<file path="src/rtl/lsu_bus_if.sv">
// lsu_bus_if: load/store unit between the single-cycle RV32I core and a
// req/ack data-memory bus. Each accepted request becomes one word-aligned,
// byte-enabled bus transaction. Load results return sign- or zero-extended
// and tagged with their rd index.
//
// Ports:
//   clk, reset (async, active-low)
//   req_valid/req_ready, req_we, req_funct3, req_addr, req_wdata, req_rd
//                         : request handshake and fields from the core
//   resp_valid, resp_rd, resp_data : one-cycle load writeback pulse
//   misaligned            : one-cycle pulse, request rejected (illegal/misaligned)
//   bus_err               : one-cycle pulse, bus timeout (0 unless LSU_TIMEOUT_EN)
//   mem_req, mem_we, mem_addr, mem_be, mem_wdata, mem_ack, mem_rdata
//                         : data-memory bus, fields held until mem_ack
//
// Build option: define LSU_TIMEOUT_EN to abort a bus transaction that has
// waited TIMEOUT cycles without mem_ack.
module lsu_bus_if #(
   parameter int unsigned XLEN    = 32,
   parameter int unsigned TIMEOUT = 15
) (
   input  logic            clk,
   input  logic            reset,
   input  logic            req_valid,
   output logic            req_ready,
   input  logic            req_we,
   input  logic [2:0]      req_funct3,
   input  logic [XLEN-1:0] req_addr,
   input  logic [XLEN-1:0] req_wdata,
   input  logic [4:0]      req_rd,
   output logic            resp_valid,
   output logic [4:0]      resp_rd,
   output logic [XLEN-1:0] resp_data,
   output logic            misaligned,
   output logic            bus_err,
   output logic            mem_req,
   output logic            mem_we,
   output logic [XLEN-1:0] mem_addr,
   output logic [3:0]      mem_be,
   output logic [XLEN-1:0] mem_wdata,
   input  logic            mem_ack,
   input  logic [XLEN-1:0] mem_rdata
);

   typedef enum logic [1:0] {IDLE, BUS, RESP, ERR} state_t;

   state_t          state;
   logic [2:0]      f3_q;
   logic [1:0]      off_q;
   logic [4:0]      rd_q;

   logic            req_legal;
   logic            req_aligned;
   logic [3:0]      req_be;
   logic [XLEN-1:0] req_wrep;
   logic [7:0]      ld_byte;
   logic [15:0]     ld_half;
   logic [XLEN-1:0] load_ext;

   assign req_ready = (state == IDLE);

   // Request decode: legality, alignment, byte enables, lane replication.
   always_comb begin
      req_legal = 1'b0;
      case (req_funct3)
         3'b000, 3'b001, 3'b010: req_legal = 1'b1;
         3'b100, 3'b101:         req_legal = !req_we;
         default:                req_legal = 1'b0;
      endcase

      req_aligned = 1'b1;
      req_be      = 4'b1111;
      req_wrep    = req_wdata;
      case (req_funct3[1:0])
         2'b00: begin
            req_be   = 4'b0001 << req_addr[1:0];
            req_wrep = {4{req_wdata[7:0]}};
         end
         2'b01: begin
            req_aligned = !req_addr[0];
            req_be      = 4'b0011 << {req_addr[1], 1'b0};
            req_wrep    = {2{req_wdata[15:0]}};
         end
         default: begin
            req_aligned = (req_addr[1:0] == 2'b00);
            req_be      = 4'b1111;
            req_wrep    = req_wdata;
         end
      endcase
   end

   // Load lane select and extension, using the offset/funct3 latched at accept.
   always_comb begin
      ld_byte = mem_rdata[7:0];
      case (off_q)
         2'd0:    ld_byte = mem_rdata[7:0];
         2'd1:    ld_byte = mem_rdata[15:8];
         2'd2:    ld_byte = mem_rdata[23:16];
         default: ld_byte = mem_rdata[31:24];
      endcase
      ld_half = off_q[1] ? mem_rdata[31:16] : mem_rdata[15:0];

      load_ext = mem_rdata;
      case (f3_q)
         3'b000:  load_ext = {{(XLEN-8){ld_byte[7]}}, ld_byte};
         3'b001:  load_ext = {{(XLEN-16){ld_half[15]}}, ld_half};
         3'b100:  load_ext = {{(XLEN-8){1'b0}}, ld_byte};
         3'b101:  load_ext = {{(XLEN-16){1'b0}}, ld_half};
         default: load_ext = mem_rdata;
      endcase
   end

`ifdef LSU_TIMEOUT_EN
   localparam int unsigned CW = (TIMEOUT < 16) ? 4 : $clog2(TIMEOUT + 1);
   localparam logic [CW-1:0] TMO_LAST = CW'(TIMEOUT - 1);
   logic [CW-1:0] tmo_cnt;
`else
   logic unused_timeout;
   assign bus_err        = 1'b0;
   assign unused_timeout = (TIMEOUT != 0);
`endif

   always_ff @(posedge clk or negedge reset) begin
      if (!reset) begin
         state      <= IDLE;
         f3_q       <= '0;
         off_q      <= '0;
         rd_q       <= '0;
         mem_req    <= 1'b0;
         mem_we     <= 1'b0;
         mem_addr   <= '0;
         mem_be     <= '0;
         mem_wdata  <= '0;
         resp_valid <= 1'b0;
         resp_rd    <= '0;
         resp_data  <= '0;
         misaligned <= 1'b0;
`ifdef LSU_TIMEOUT_EN
         bus_err    <= 1'b0;
         tmo_cnt    <= '0;
`endif
      end else begin
         // Pulse outputs default low; a state transition raises them for one cycle.
         resp_valid <= 1'b0;
         misaligned <= 1'b0;
`ifdef LSU_TIMEOUT_EN
         bus_err    <= 1'b0;
`endif
         case (state)
            IDLE: begin
               if (req_valid) begin
                  if (req_legal && req_aligned) begin
                     mem_req   <= 1'b1;
                     mem_we    <= req_we;
                     mem_addr  <= {req_addr[XLEN-1:2], 2'b00};
                     mem_be    <= req_be;
                     mem_wdata <= req_wrep;
                     f3_q      <= req_funct3;
                     off_q     <= req_addr[1:0];
                     rd_q      <= req_rd;
`ifdef LSU_TIMEOUT_EN
                     tmo_cnt   <= '0;
`endif
                     state     <= BUS;
                  end else begin
                     misaligned <= 1'b1;
                     state      <= ERR;
                  end
               end
            end
            BUS: begin
               if (mem_ack) begin
                  mem_req <= 1'b0;
                  if (mem_we) begin
                     state <= IDLE;
                  end else begin
                     resp_valid <= 1'b1;
                     resp_rd    <= rd_q;
                     resp_data  <= load_ext;
                     state      <= RESP;
                  end
               end
`ifdef LSU_TIMEOUT_EN
               else if (tmo_cnt == TMO_LAST) begin
                  // A timed-out load still completes writeback (with 0) so the core cannot stall.
                  mem_req <= 1'b0;
                  bus_err <= 1'b1;
                  state   <= IDLE;
                  if (!mem_we) begin
                     resp_valid <= 1'b1;
                     resp_rd    <= rd_q;
                     resp_data  <= '0;
                  end
               end else begin
                  tmo_cnt <= tmo_cnt + 1'b1;
               end
`endif
            end
            RESP:    state <= IDLE;
            ERR:     state <= IDLE;
            default: state <= IDLE;
         endcase
      end
   end

endmodule
</file>
<file path="config.mk">
export PLATFORM = asap7
export DESIGN_NAME = lsu_bus_if
export DESIGN_NICKNAME = d
export VERILOG_FILES = /design/src/rtl/lsu_bus_if.sv
export SDC_FILE = /design/constraint.sdc
export NUM_CORES = 1
export LEC_CHECK = 0
export BUFFER_PORTS_ARGS = -buffer_cell BUFx2_ASAP7_75t_R
export CAP_MARGIN = 20
export CORE_ASPECT_RATIO = 0.75
export CORE_UTILIZATION = 53
export CORNER = BC
export DETAILED_ROUTE_END_ITERATION = 12
export GPL_TIMING_DRIVEN = 0
export PLACE_DENSITY_LB_ADDON = 0.05
export SLEW_MARGIN = 30
export SYNTH_ARGS = -nofsm -noshare
export SYNTH_HDL_FRONTEND = slang
export SYNTH_SLANG_ARGS = --single-unit
</file>
<file path="constraint.sdc">
# times in ps, capacitances in fF
create_clock -name clk -period 205 [get_ports clk]
set_input_delay 10.25 -clock clk [delete_from_list [all_inputs] [get_ports clk]]
set_output_delay 10.25 -clock clk [all_outputs]
set_load 5 [all_outputs]
</file>
* After elaboration in Yosys (flattened, before gate mapping) *
Cells that the tools add are included.
Widths: inputs -> output; s select.

storage, ports and cells
  bits in registers = 119
  input port bits = 109
  output and inout bits = 111
  logic and storage cells = 71

operators by class
  equality and inequality tests = 16
  shift operators = 2
  muxes and demuxes = 22
  bitwise operators = 1
  reduce and logical (&&, ||, !) cells = 17

operators with widths
  cell                 count
  $pmux 32 s4          1
  $pmux 32 s2          1
  $pmux 8 s3           1
  $mux 16              1
  $eq 3x3->1 const B   4
  $mux 1               9
  $logic_not 2->1      4
  $mux 2               4
  $pmux 4 s2           1
  $eq 2x1->1 const B   3
  $eq 2x2->1 const B   3
  $eq 3x1->1 const B   2
  $logic_not 3->1      2
  $pmux 1 s2           3
  $pmux 2 s3           1
  $reduce_and 3->1     2
  $ne 2x2->1 const B   2
  $reduce_and 4->1     1
  $reduce_or 2->1      2
  $shl 1x2->4 const A  1
  $shl 2x2->4 const A  1
  $eq 3x2->1 const B   1
  $reduce_or 3->1      1
  $logic_not 1->1      2
  5 further kinds      5

* Longest topological paths before layout *
Gate-level depths: netlist of the first run.

  depth in word-level cells = 7
  mapped depth = 8
  depth with buffers taken out = 5

* Worst setup path before layout of the first run *
No wires, ideal clock.

  path type = flip-flop to flip-flop
  from = reg state[1]
  to = reg resp_data[10]
  arrival time = 173.1 ps
  required time = 190.3 ps
  setup slack = 17.2 ps
  stages on the path, launching flop included = 8
  buffers on the path = 3
  cells stage by stage = DFFASRHQNx1 NAND2x1 OR3x1 BUFx2 INVx1 BUFx2 BUFx2 OA22x2

between the ends
  longest elaborated chain between the ends = 2

ends and longest elaborated chain
  what                        RTL line  source
  start, declared             47        state_t state;
  start signal, assigned      125       state <= IDLE;
  start signal, assigned      164       state <= BUS;
  start signal, assigned      167       state <= ERR;
  $eq 2x1->1                  149       case (state)
  $reduce_and 3->1 (no line)  -
  end signal, assigned        179       resp_data <= load_ext;
  end, declared               33        output logic [XLEN-1:0] resp_data,

No other way between the ends.
A chain may end at the register's enable or synchronous reset.

* Worst setup path after layout of the first run *
  from = reg state[0]
  to = reg mem_wdata[14]

between the ends
  longest elaborated chain between the ends = 2

ends and longest elaborated chain
  what                        RTL line  source
  $logic_not 2->1             149
  $reduce_and 3->1 (no line)  -
  end signal, assigned        157       mem_wdata <= req_wrep;
  end, declared               40        output logic [XLEN-1:0] mem_wdata,

No other way between the ends.

==> impl_metrics.toml, run 1 <==
[floorplan]
io_pins = 220
die_x_um = 17.0
die_area_sq_um = 225
core_sq_um = 166
start_util = 0.541
fp.dieH_um = 13.3
num_rows = 41

[timing]
fmax_mhz = 5050
layout_min_cycle_time_ps = 198
worstMarginPinSlew_ps = 85.7
worst_hold_slack_ps = 1.86
clock_skew_ps = 3.72
finalSetupViolations = 0
setup_ws_ps = 7.04
hold_viol_final = 0
slew_violations = 0
slew_headroom = 0.732
fin_crit_sh = 0.966

[cts]
root_buffer = "BUFx4"
cts_buffer_depth = 2
cts.sinks = 119
worstSkewPairLatency_ps = 62
htree_levels = 4
cts_buffers = 17
cts_tree = "done"
clk_transition_reported_paths_ps = 13

[routing]
drc_errors = 0
dr.pass1.iters = 4
vias_per_cell = 6.72
ant_nets = 0
routed_wl_um = 2850
wl_per_cell_um = 2.06
vias = 9278
drtIter0Drc = 234

[placed_design]
dp_slack_ps = 2.35
portBuffers = 216
gp_congestion = 0.598
hpwl_um = 1720
dp.cells = 1063

[logic_synthesis]
syn_area_per_cell_sq_um = 0.139
yosys_warnings = 1
yosysSeqAreaShare = 0.504
ys_ff_latch = 119
synth.cell_area_sq_um = 89.5
synthTopCellsByArea = "DFFASRHQNx1, AO21x1, INVx1, OA211x2, AND3x1"
yosysTopAreaCell = "DFFASRHQNx1"
ys_types = 27
synthCells = 643
synth_top_area_share = 0.504

[setup_path]
cp_slowest_stage_delay_ps = 50
path_buf_inv = 3
r2r_slack_ps = 7
critPathMostFrequentCell = "BUFx3"
cp.required_ps = 253
worstSetupPathType = "reg2reg"
cp-start-kind = "flop"
arrival_ps = 246
slowest_stage = "DFFASRHQNx1"
endpoint_kind = "flop"
crit_chain = "AND3x1, BUFx3, NAND2x2, BUFx3, BUFx4f, AOI21x1"
cp_top_family = "buffers and inverters"
path_max_fanout = 10

[status]
status = "finished, final reports clean"

[cells_and_area]
drive_above_1_share = 0.531
final_cells = 1381
nNetsFinal = 1395
n_antenna_cell = 0
area_growth_pct = 56.3
seqCellArea_sq_um = 45.1
final_cell_mix = "BUFx2, INVx1, DFFASRHQNx1, TIEHIx1, AO21x1"
fill_cells = 715
mostFrequentLayoutCell = "BUFx2"
multiInputGateArea_sq_um = 34.9

[worst_hold_path]
worstHoldPathType = "in2reg"

[power_and_ir_drop]
ir_worst_vdd_v = 0.0197
pwr_density_cell_nw_per_um2 = 40800
power.leakage_uw = 0.0733
swShare = 0.413
clockPowerShare = 0.178
p_comb_frac = 0.518
power_switching_uw = 2360
seq_power_share = 0.305
cellInternalPower_uw = 3350

[job]
drv_cap = 0

[global_routing]
grt.total_usage = 0.142
overflow = 0
grt_max_degree = 57
grt_pass1_wl_um = 4070
grt_pass1_vias = 8037
layer usage:
layer | global-route usage | up-vias | wire length [um]
M1 | - | 3299 | -
M2 | 0.326 | 4804 | 871
M3 | 0.269 | 1010 | 1360
M4 | 0.0620 | 163 | 473
M5 | 0.0510 | 2 | 148
M6 | 0 | 0 | 1
M7 | 0 | - | 0
final cells by class:
type,count,share of cell area
multi-input cells,349,0.249
plain buffers,45,0.0279
tie cells,122,0.0381
clock inverters,12,0.00928
clock buffers,20,0.0287
repair buffers,505,0.267
inverters,127,0.0401
flip-flops and latches,119,0.322
well taps,82,0.0171
tightest hold or removal path, cell delays in order:
cell and delay [ps]:
BUFx2 10, BUFx2 13, BUFx2 13, NAND2x1 7, OA211x2 17, AOI21x1 6
registers in the layout (all words and copies together) (netlist names):
signal / flops
f3_q: 3
mem_be: 4
resp_data: 32
mem_we: 1
mem_addr: 30
misaligned: 1
resp_rd: 5
resp_valid: 1
state: 2
rd_q: 5
mem_req: 1
mem_wdata: 32
off_q: 2
stage by stage:
| stage | total power (uW) | utilization | setup TNS, ps | area (sq um) |
|---|---|---|---|---|
| after floorplan | 3760 | - | 0 | 94.8 |
| after global placement | 4440 | 0.682 | 0 | 113 |
| after detailed placement | 4470 | 0.686 | 0 | 114 |
| after CTS | 5600 | 0.815 | 0 | 135 |
| after global routing | 5860 | 0.845 | -0.872 | 140 |
| final | 5700 | 0.845 | 0 | 140 |
power groups by stage:
stage / clock [uW] / combinational [uW] / sequential, uW
after global routing: 1040 / 3060 / 1760
after detailed placement: 0 / 2720 / 1750
after floorplan: 0 / 2040 / 1720
after CTS: 1000 / 2870 / 1730
after global placement: 0 / 2700 / 1750
final: 1010 / 2950 / 1740
cells in the mapped netlist:
cell / number
BUFx12f: 1
AO221x1: 1
OA211x2: 41
NOR2x1: 7
BUFx2: 35
TIELOx1: 1
AND2x2: 13
TIEHIx1: 1
AND2x4: 1
OR3x1: 13
INVx1: 123
BUFx6f: 4
OA22x2: 8
AO32x1: 17
NAND2x1: 40
DFFASRHQNx1: 119
AND3x1: 48
BUFx4f: 1
OR2x2: 18
AOI22x1: 16
INVx2: 4
AOI21x1: 21
BUFx3: 5
NAND2x2: 2
AO21x1: 83
OR4x1: 1
OA21x2: 19
final timing paths:
path,from,endpoint,depth (start not counted)
min in group asynchronous,reset,mem_wdata[11]$_DFFE_PN0P_,5
max in group asynchronous,reset,resp_data[29]$_DFFE_PN0P_,6
setup reg to reg,state[0]$_DFFE_PN0P_,mem_wdata[14]$_DFFE_PN0P_,6
hold / removal,req_wdata[15],mem_wdata[15]$_DFFE_PN0P_,6
hold reg to reg,resp_data[30]$_DFFE_PN0P_,resp_data[30]$_DFFE_PN0P_,1
setup / recovery,state[0]$_DFFE_PN0P_,mem_wdata[14]$_DFFE_PN0P_,6
timing repair:
item,CTS,global route
gates resized for setup,1,4
hold endpoints to repair,230,49
hold buffers,220,67
setup endpoints to repair,1,38
setup buffers,0,0
logic make-up after synthesis:
logic type / synth area share
buffers and inverters: 0.107
DFF: 0.504
and+or+nand+nor: 0.142
AOI/OAI and AO/OA: 0.246
other: 0.000977
No activity file was read; power rests on OpenSTA's default activity.
==> run 2, diff against run 1 <==
Settings changed: ABC_AREA set to 1, CORE_UTILIZATION 53 to 54, CTS_BUF_LIST set to BUFx8_ASAP7_75t_R BUFx16f_ASAP7_75t_R.
==> run 2 against run 1 <==
Largest cell class is now multi-input combinational cells. Combinational power is 12% higher. First-iteration DRC count is 38% lower. Synthesized area rose by 11%. Utilization is 1.0 points higher. Synthesized cell count rose by 15%. Flip-flop and latch count unchanged.
==> impl_metrics.toml, run 2 <==
[floorplan]
die_area_sq_um = 243
start_util = 0.548
die_x_um = 17.7
core_sq_um = 182
fp.dieH_um = 13.8
io_pins = 220
num_rows = 43

[routing]
wl_per_cell_um = 1.91
ant_nets = 0
dr.pass1.iters = 4
drtIter0Drc = 144
vias = 9488
routed_wl_um = 2930
vias_per_cell = 6.20
drc_errors = 0

[logic_synthesis]
syn_area_per_cell_sq_um = 0.135
synth_top_area_share = 0.453
synthFlopType = "DFFASRHQNx1"
synthTopCellsByArea = "DFFASRHQNx1, AOI21x1, NOR2x1, AND2x2, INVx1"
synthCells = 740
ys_ff_latch = 119
yosysSeqAreaShare = 0.453
synth_commonest_cells = "INVx1, DFFASRHQNx1, AOI21x1"
yosys_warnings = 1
yosysTopAreaCell = "DFFASRHQNx1"
ys_types = 22
synthArstFlopShare = 1.00
synth.cell_area_sq_um = 99.7
yosysMostFrequentCell = "INVx1"

[setup_path]
cp-start-kind = "flop"
r2r-end = "mem_addr[29]$_DFFE_PN0P_"
slowest_stage = "DFFASRHQNx1"
rr_startpoint = "state[1]$_DFFE_PN0P_"
arrival_ps = 244
crit_chain = "AND3x4, NAND2x2, BUFx3, NOR2x1, BUFx2, AOI21x1, BUFx2"
cp_slowest_stage_delay_ps = 55
path_max_fanout = 10
worstSetupPathType = "reg2reg"
r2r_slack_ps = 4
critPathMostFrequentCell = "BUFx2"
cp.required_ps = 248
endpoint_kind = "flop"
r2r_cells = 7
startpoint = "state[1]$_DFFE_PN0P_"

[cts]
cts_buffer_depth = 2
cts_tree = "done"
cts.sinks = 119
htree_levels = 4
root_buffer = "BUFx8"
worstSkewPairLatency_ps = 57
clk_transition_reported_paths_ps = 10
cts_buffers = 17

[worst_hold_path]
hp-start = "req_addr[14]"
whs_endpoint = "mem_addr[14]$_DFFE_PN0P_"
min_path_cells = 6
worstHoldPathType = "in2reg"

[cells_and_area]
n_antenna_cell = 0
area_growth_pct = 55.9
drive_above_1_share = 0.504
mostFrequentLayoutCell = "BUFx2"
final_cell_mix = "BUFx2, INVx1, DFFASRHQNx1, TIEHIx1, AOI21x1"
nNetsFinal = 1540
largestRegisters = "mem_wdata: 32 flops, resp_data: 32 flops, mem_addr: 30 flops"

[placed_design]
gp_congestion = 0.587
portBuffers = 216
hpwl_um = 1850

[power_and_ir_drop]
seq_power_share = 0.288
power.leakage_uw = 0.0828
pwr_density_cell_nw_per_um2 = 41400
ir_worst_vdd_v = 0.0256
swShare = 0.429
power_switching_uw = 2760
cellInternalPower_uw = 3680
p_comb_frac = 0.515
clockPowerShare = 0.198

[timing]
hold_viol_final = 0
fin_crit_sh = 0.979
clock_skew_ps = 3.75
slew_headroom = 0.633
fmax_mhz = 4980
layout_min_cycle_time_ps = 201
rsz0062_at_grt = "yes"
fin_setup_tns_ps = 0
slew_violations = 0
worst_hold_slack_ps = 0.933
finalSetupViolations = 0
worstMarginPinSlew_ps = 117

[global_routing]
grt.total_usage = 0.140
grt_pass1_vias = 8637
grt_pass1_wl_um = 4410
grt_max_degree = 52
overflow = 0

[status]
status = "finished, final reports clean"

[job]
drv_cap = 0
## run 2: changes by cell type in the layout (fill, tap and decap cells not counted), moves of 41 or more
cell / delta
OA211x2: -41
AO21x1: -58
AOI21x1: +87
OAI21x1: +43
NOR2x1: +74
AND2x2: +64
## run 2: routing by layer
metal	routed length, um	GRT usage	vias to the layer above
M2	934	0.315	4964
M1	-	-	3549
M7	0	0	-
M6	0	0	0
M4	423	0.0593	147
M5	129	0.0415	2
M3	1440	0.273	826
## run 2: through the flow
| stage | utilization | setup WS [ps] | power (uW) | area (sq um) | cells |
|---|---|---|---|---|---|
| after floorplan | - | 3.73 | 4060 | 105 | 860 |
| after global placement | 0.678 | -9.74 | 4770 | 123 | 1162 |
| after detailed placement | 0.681 | -11.5 | 4790 | 124 | 1164 |
| after CTS | 0.816 | 2.35 | 6300 | 148 | 1438 |
| after global routing | 0.855 | -0.217 | 6610 | 155 | 1530 |
| final | 0.855 | 4.21 | 6440 | 155 | 1530 |
## run 2: power groups by stage
| stage | Combinational [uW] | Clock, uW | Sequential (uW) |
|---|---|---|---|
| floorplan | 2240 | 0 | 1810 |
| global placement | 2920 | 0 | 1850 |
| detailed placement | 2940 | 0 | 1850 |
| CTS | 3200 | 1270 | 1840 |
| global route | 3430 | 1310 | 1870 |
| finish | 3310 | 1270 | 1850 |
## run 2: cells by family after synthesis
kind of cell | after synthesis | synth area share
AO/OA/AOI/OAI | 206 | 0.235
XOR/XNOR | 2 | 0.00322
buffers and inverters | 183 | 0.0943
flip-flops | 119 | 0.453
other | 2 | 0.000878
AND/OR/NAND/NOR | 228 | 0.214
## run 2: worst max-delay path by stage
stage               depth (start not counted)                        end  slack, ps
floorplan                                   6  resp_data[17]$_DFFE_PN0P_          4
global placement                            6  resp_data[20]$_DFFE_PN0P_        -10
detailed placement                          6  resp_data[20]$_DFFE_PN0P_        -11
CTS                                         7  resp_data[28]$_DFFE_PN0P_          2
global route                                7   mem_addr[29]$_DFFE_PN0P_       -0.2
finish                                      7   mem_addr[29]$_DFFE_PN0P_          4
## run 2: final cells by class
class	count	area (sq um)
plain buffers	41	3.34
clock buffers	17	5.31
clock inverters	15	1.50
fillers	722	26.4
inverters	142	6.21
multi-input cells	436	45.3
flip-flops and latches	119	45.1
well taps	86	2.51
tie cells	122	5.34
repair buffers	552	40.9
## run 2: what timing repair did
action / CTS / global route
hold endpoints to repair: 181 / 44
setup buffers: 1 / 2
resized for setup: 1 / 11
hold buffers: 241 / 90
pin swaps: 1 / 1
setup endpoints to repair: 10 / 60
gates cloned: 0 / 0
## run 2: critical path: cells and delay by family, from the launching register on
family	cells	cell delay, ps
buf+inv	3	60
simple gates	3	58
flops	1	55
compound gates	1	8
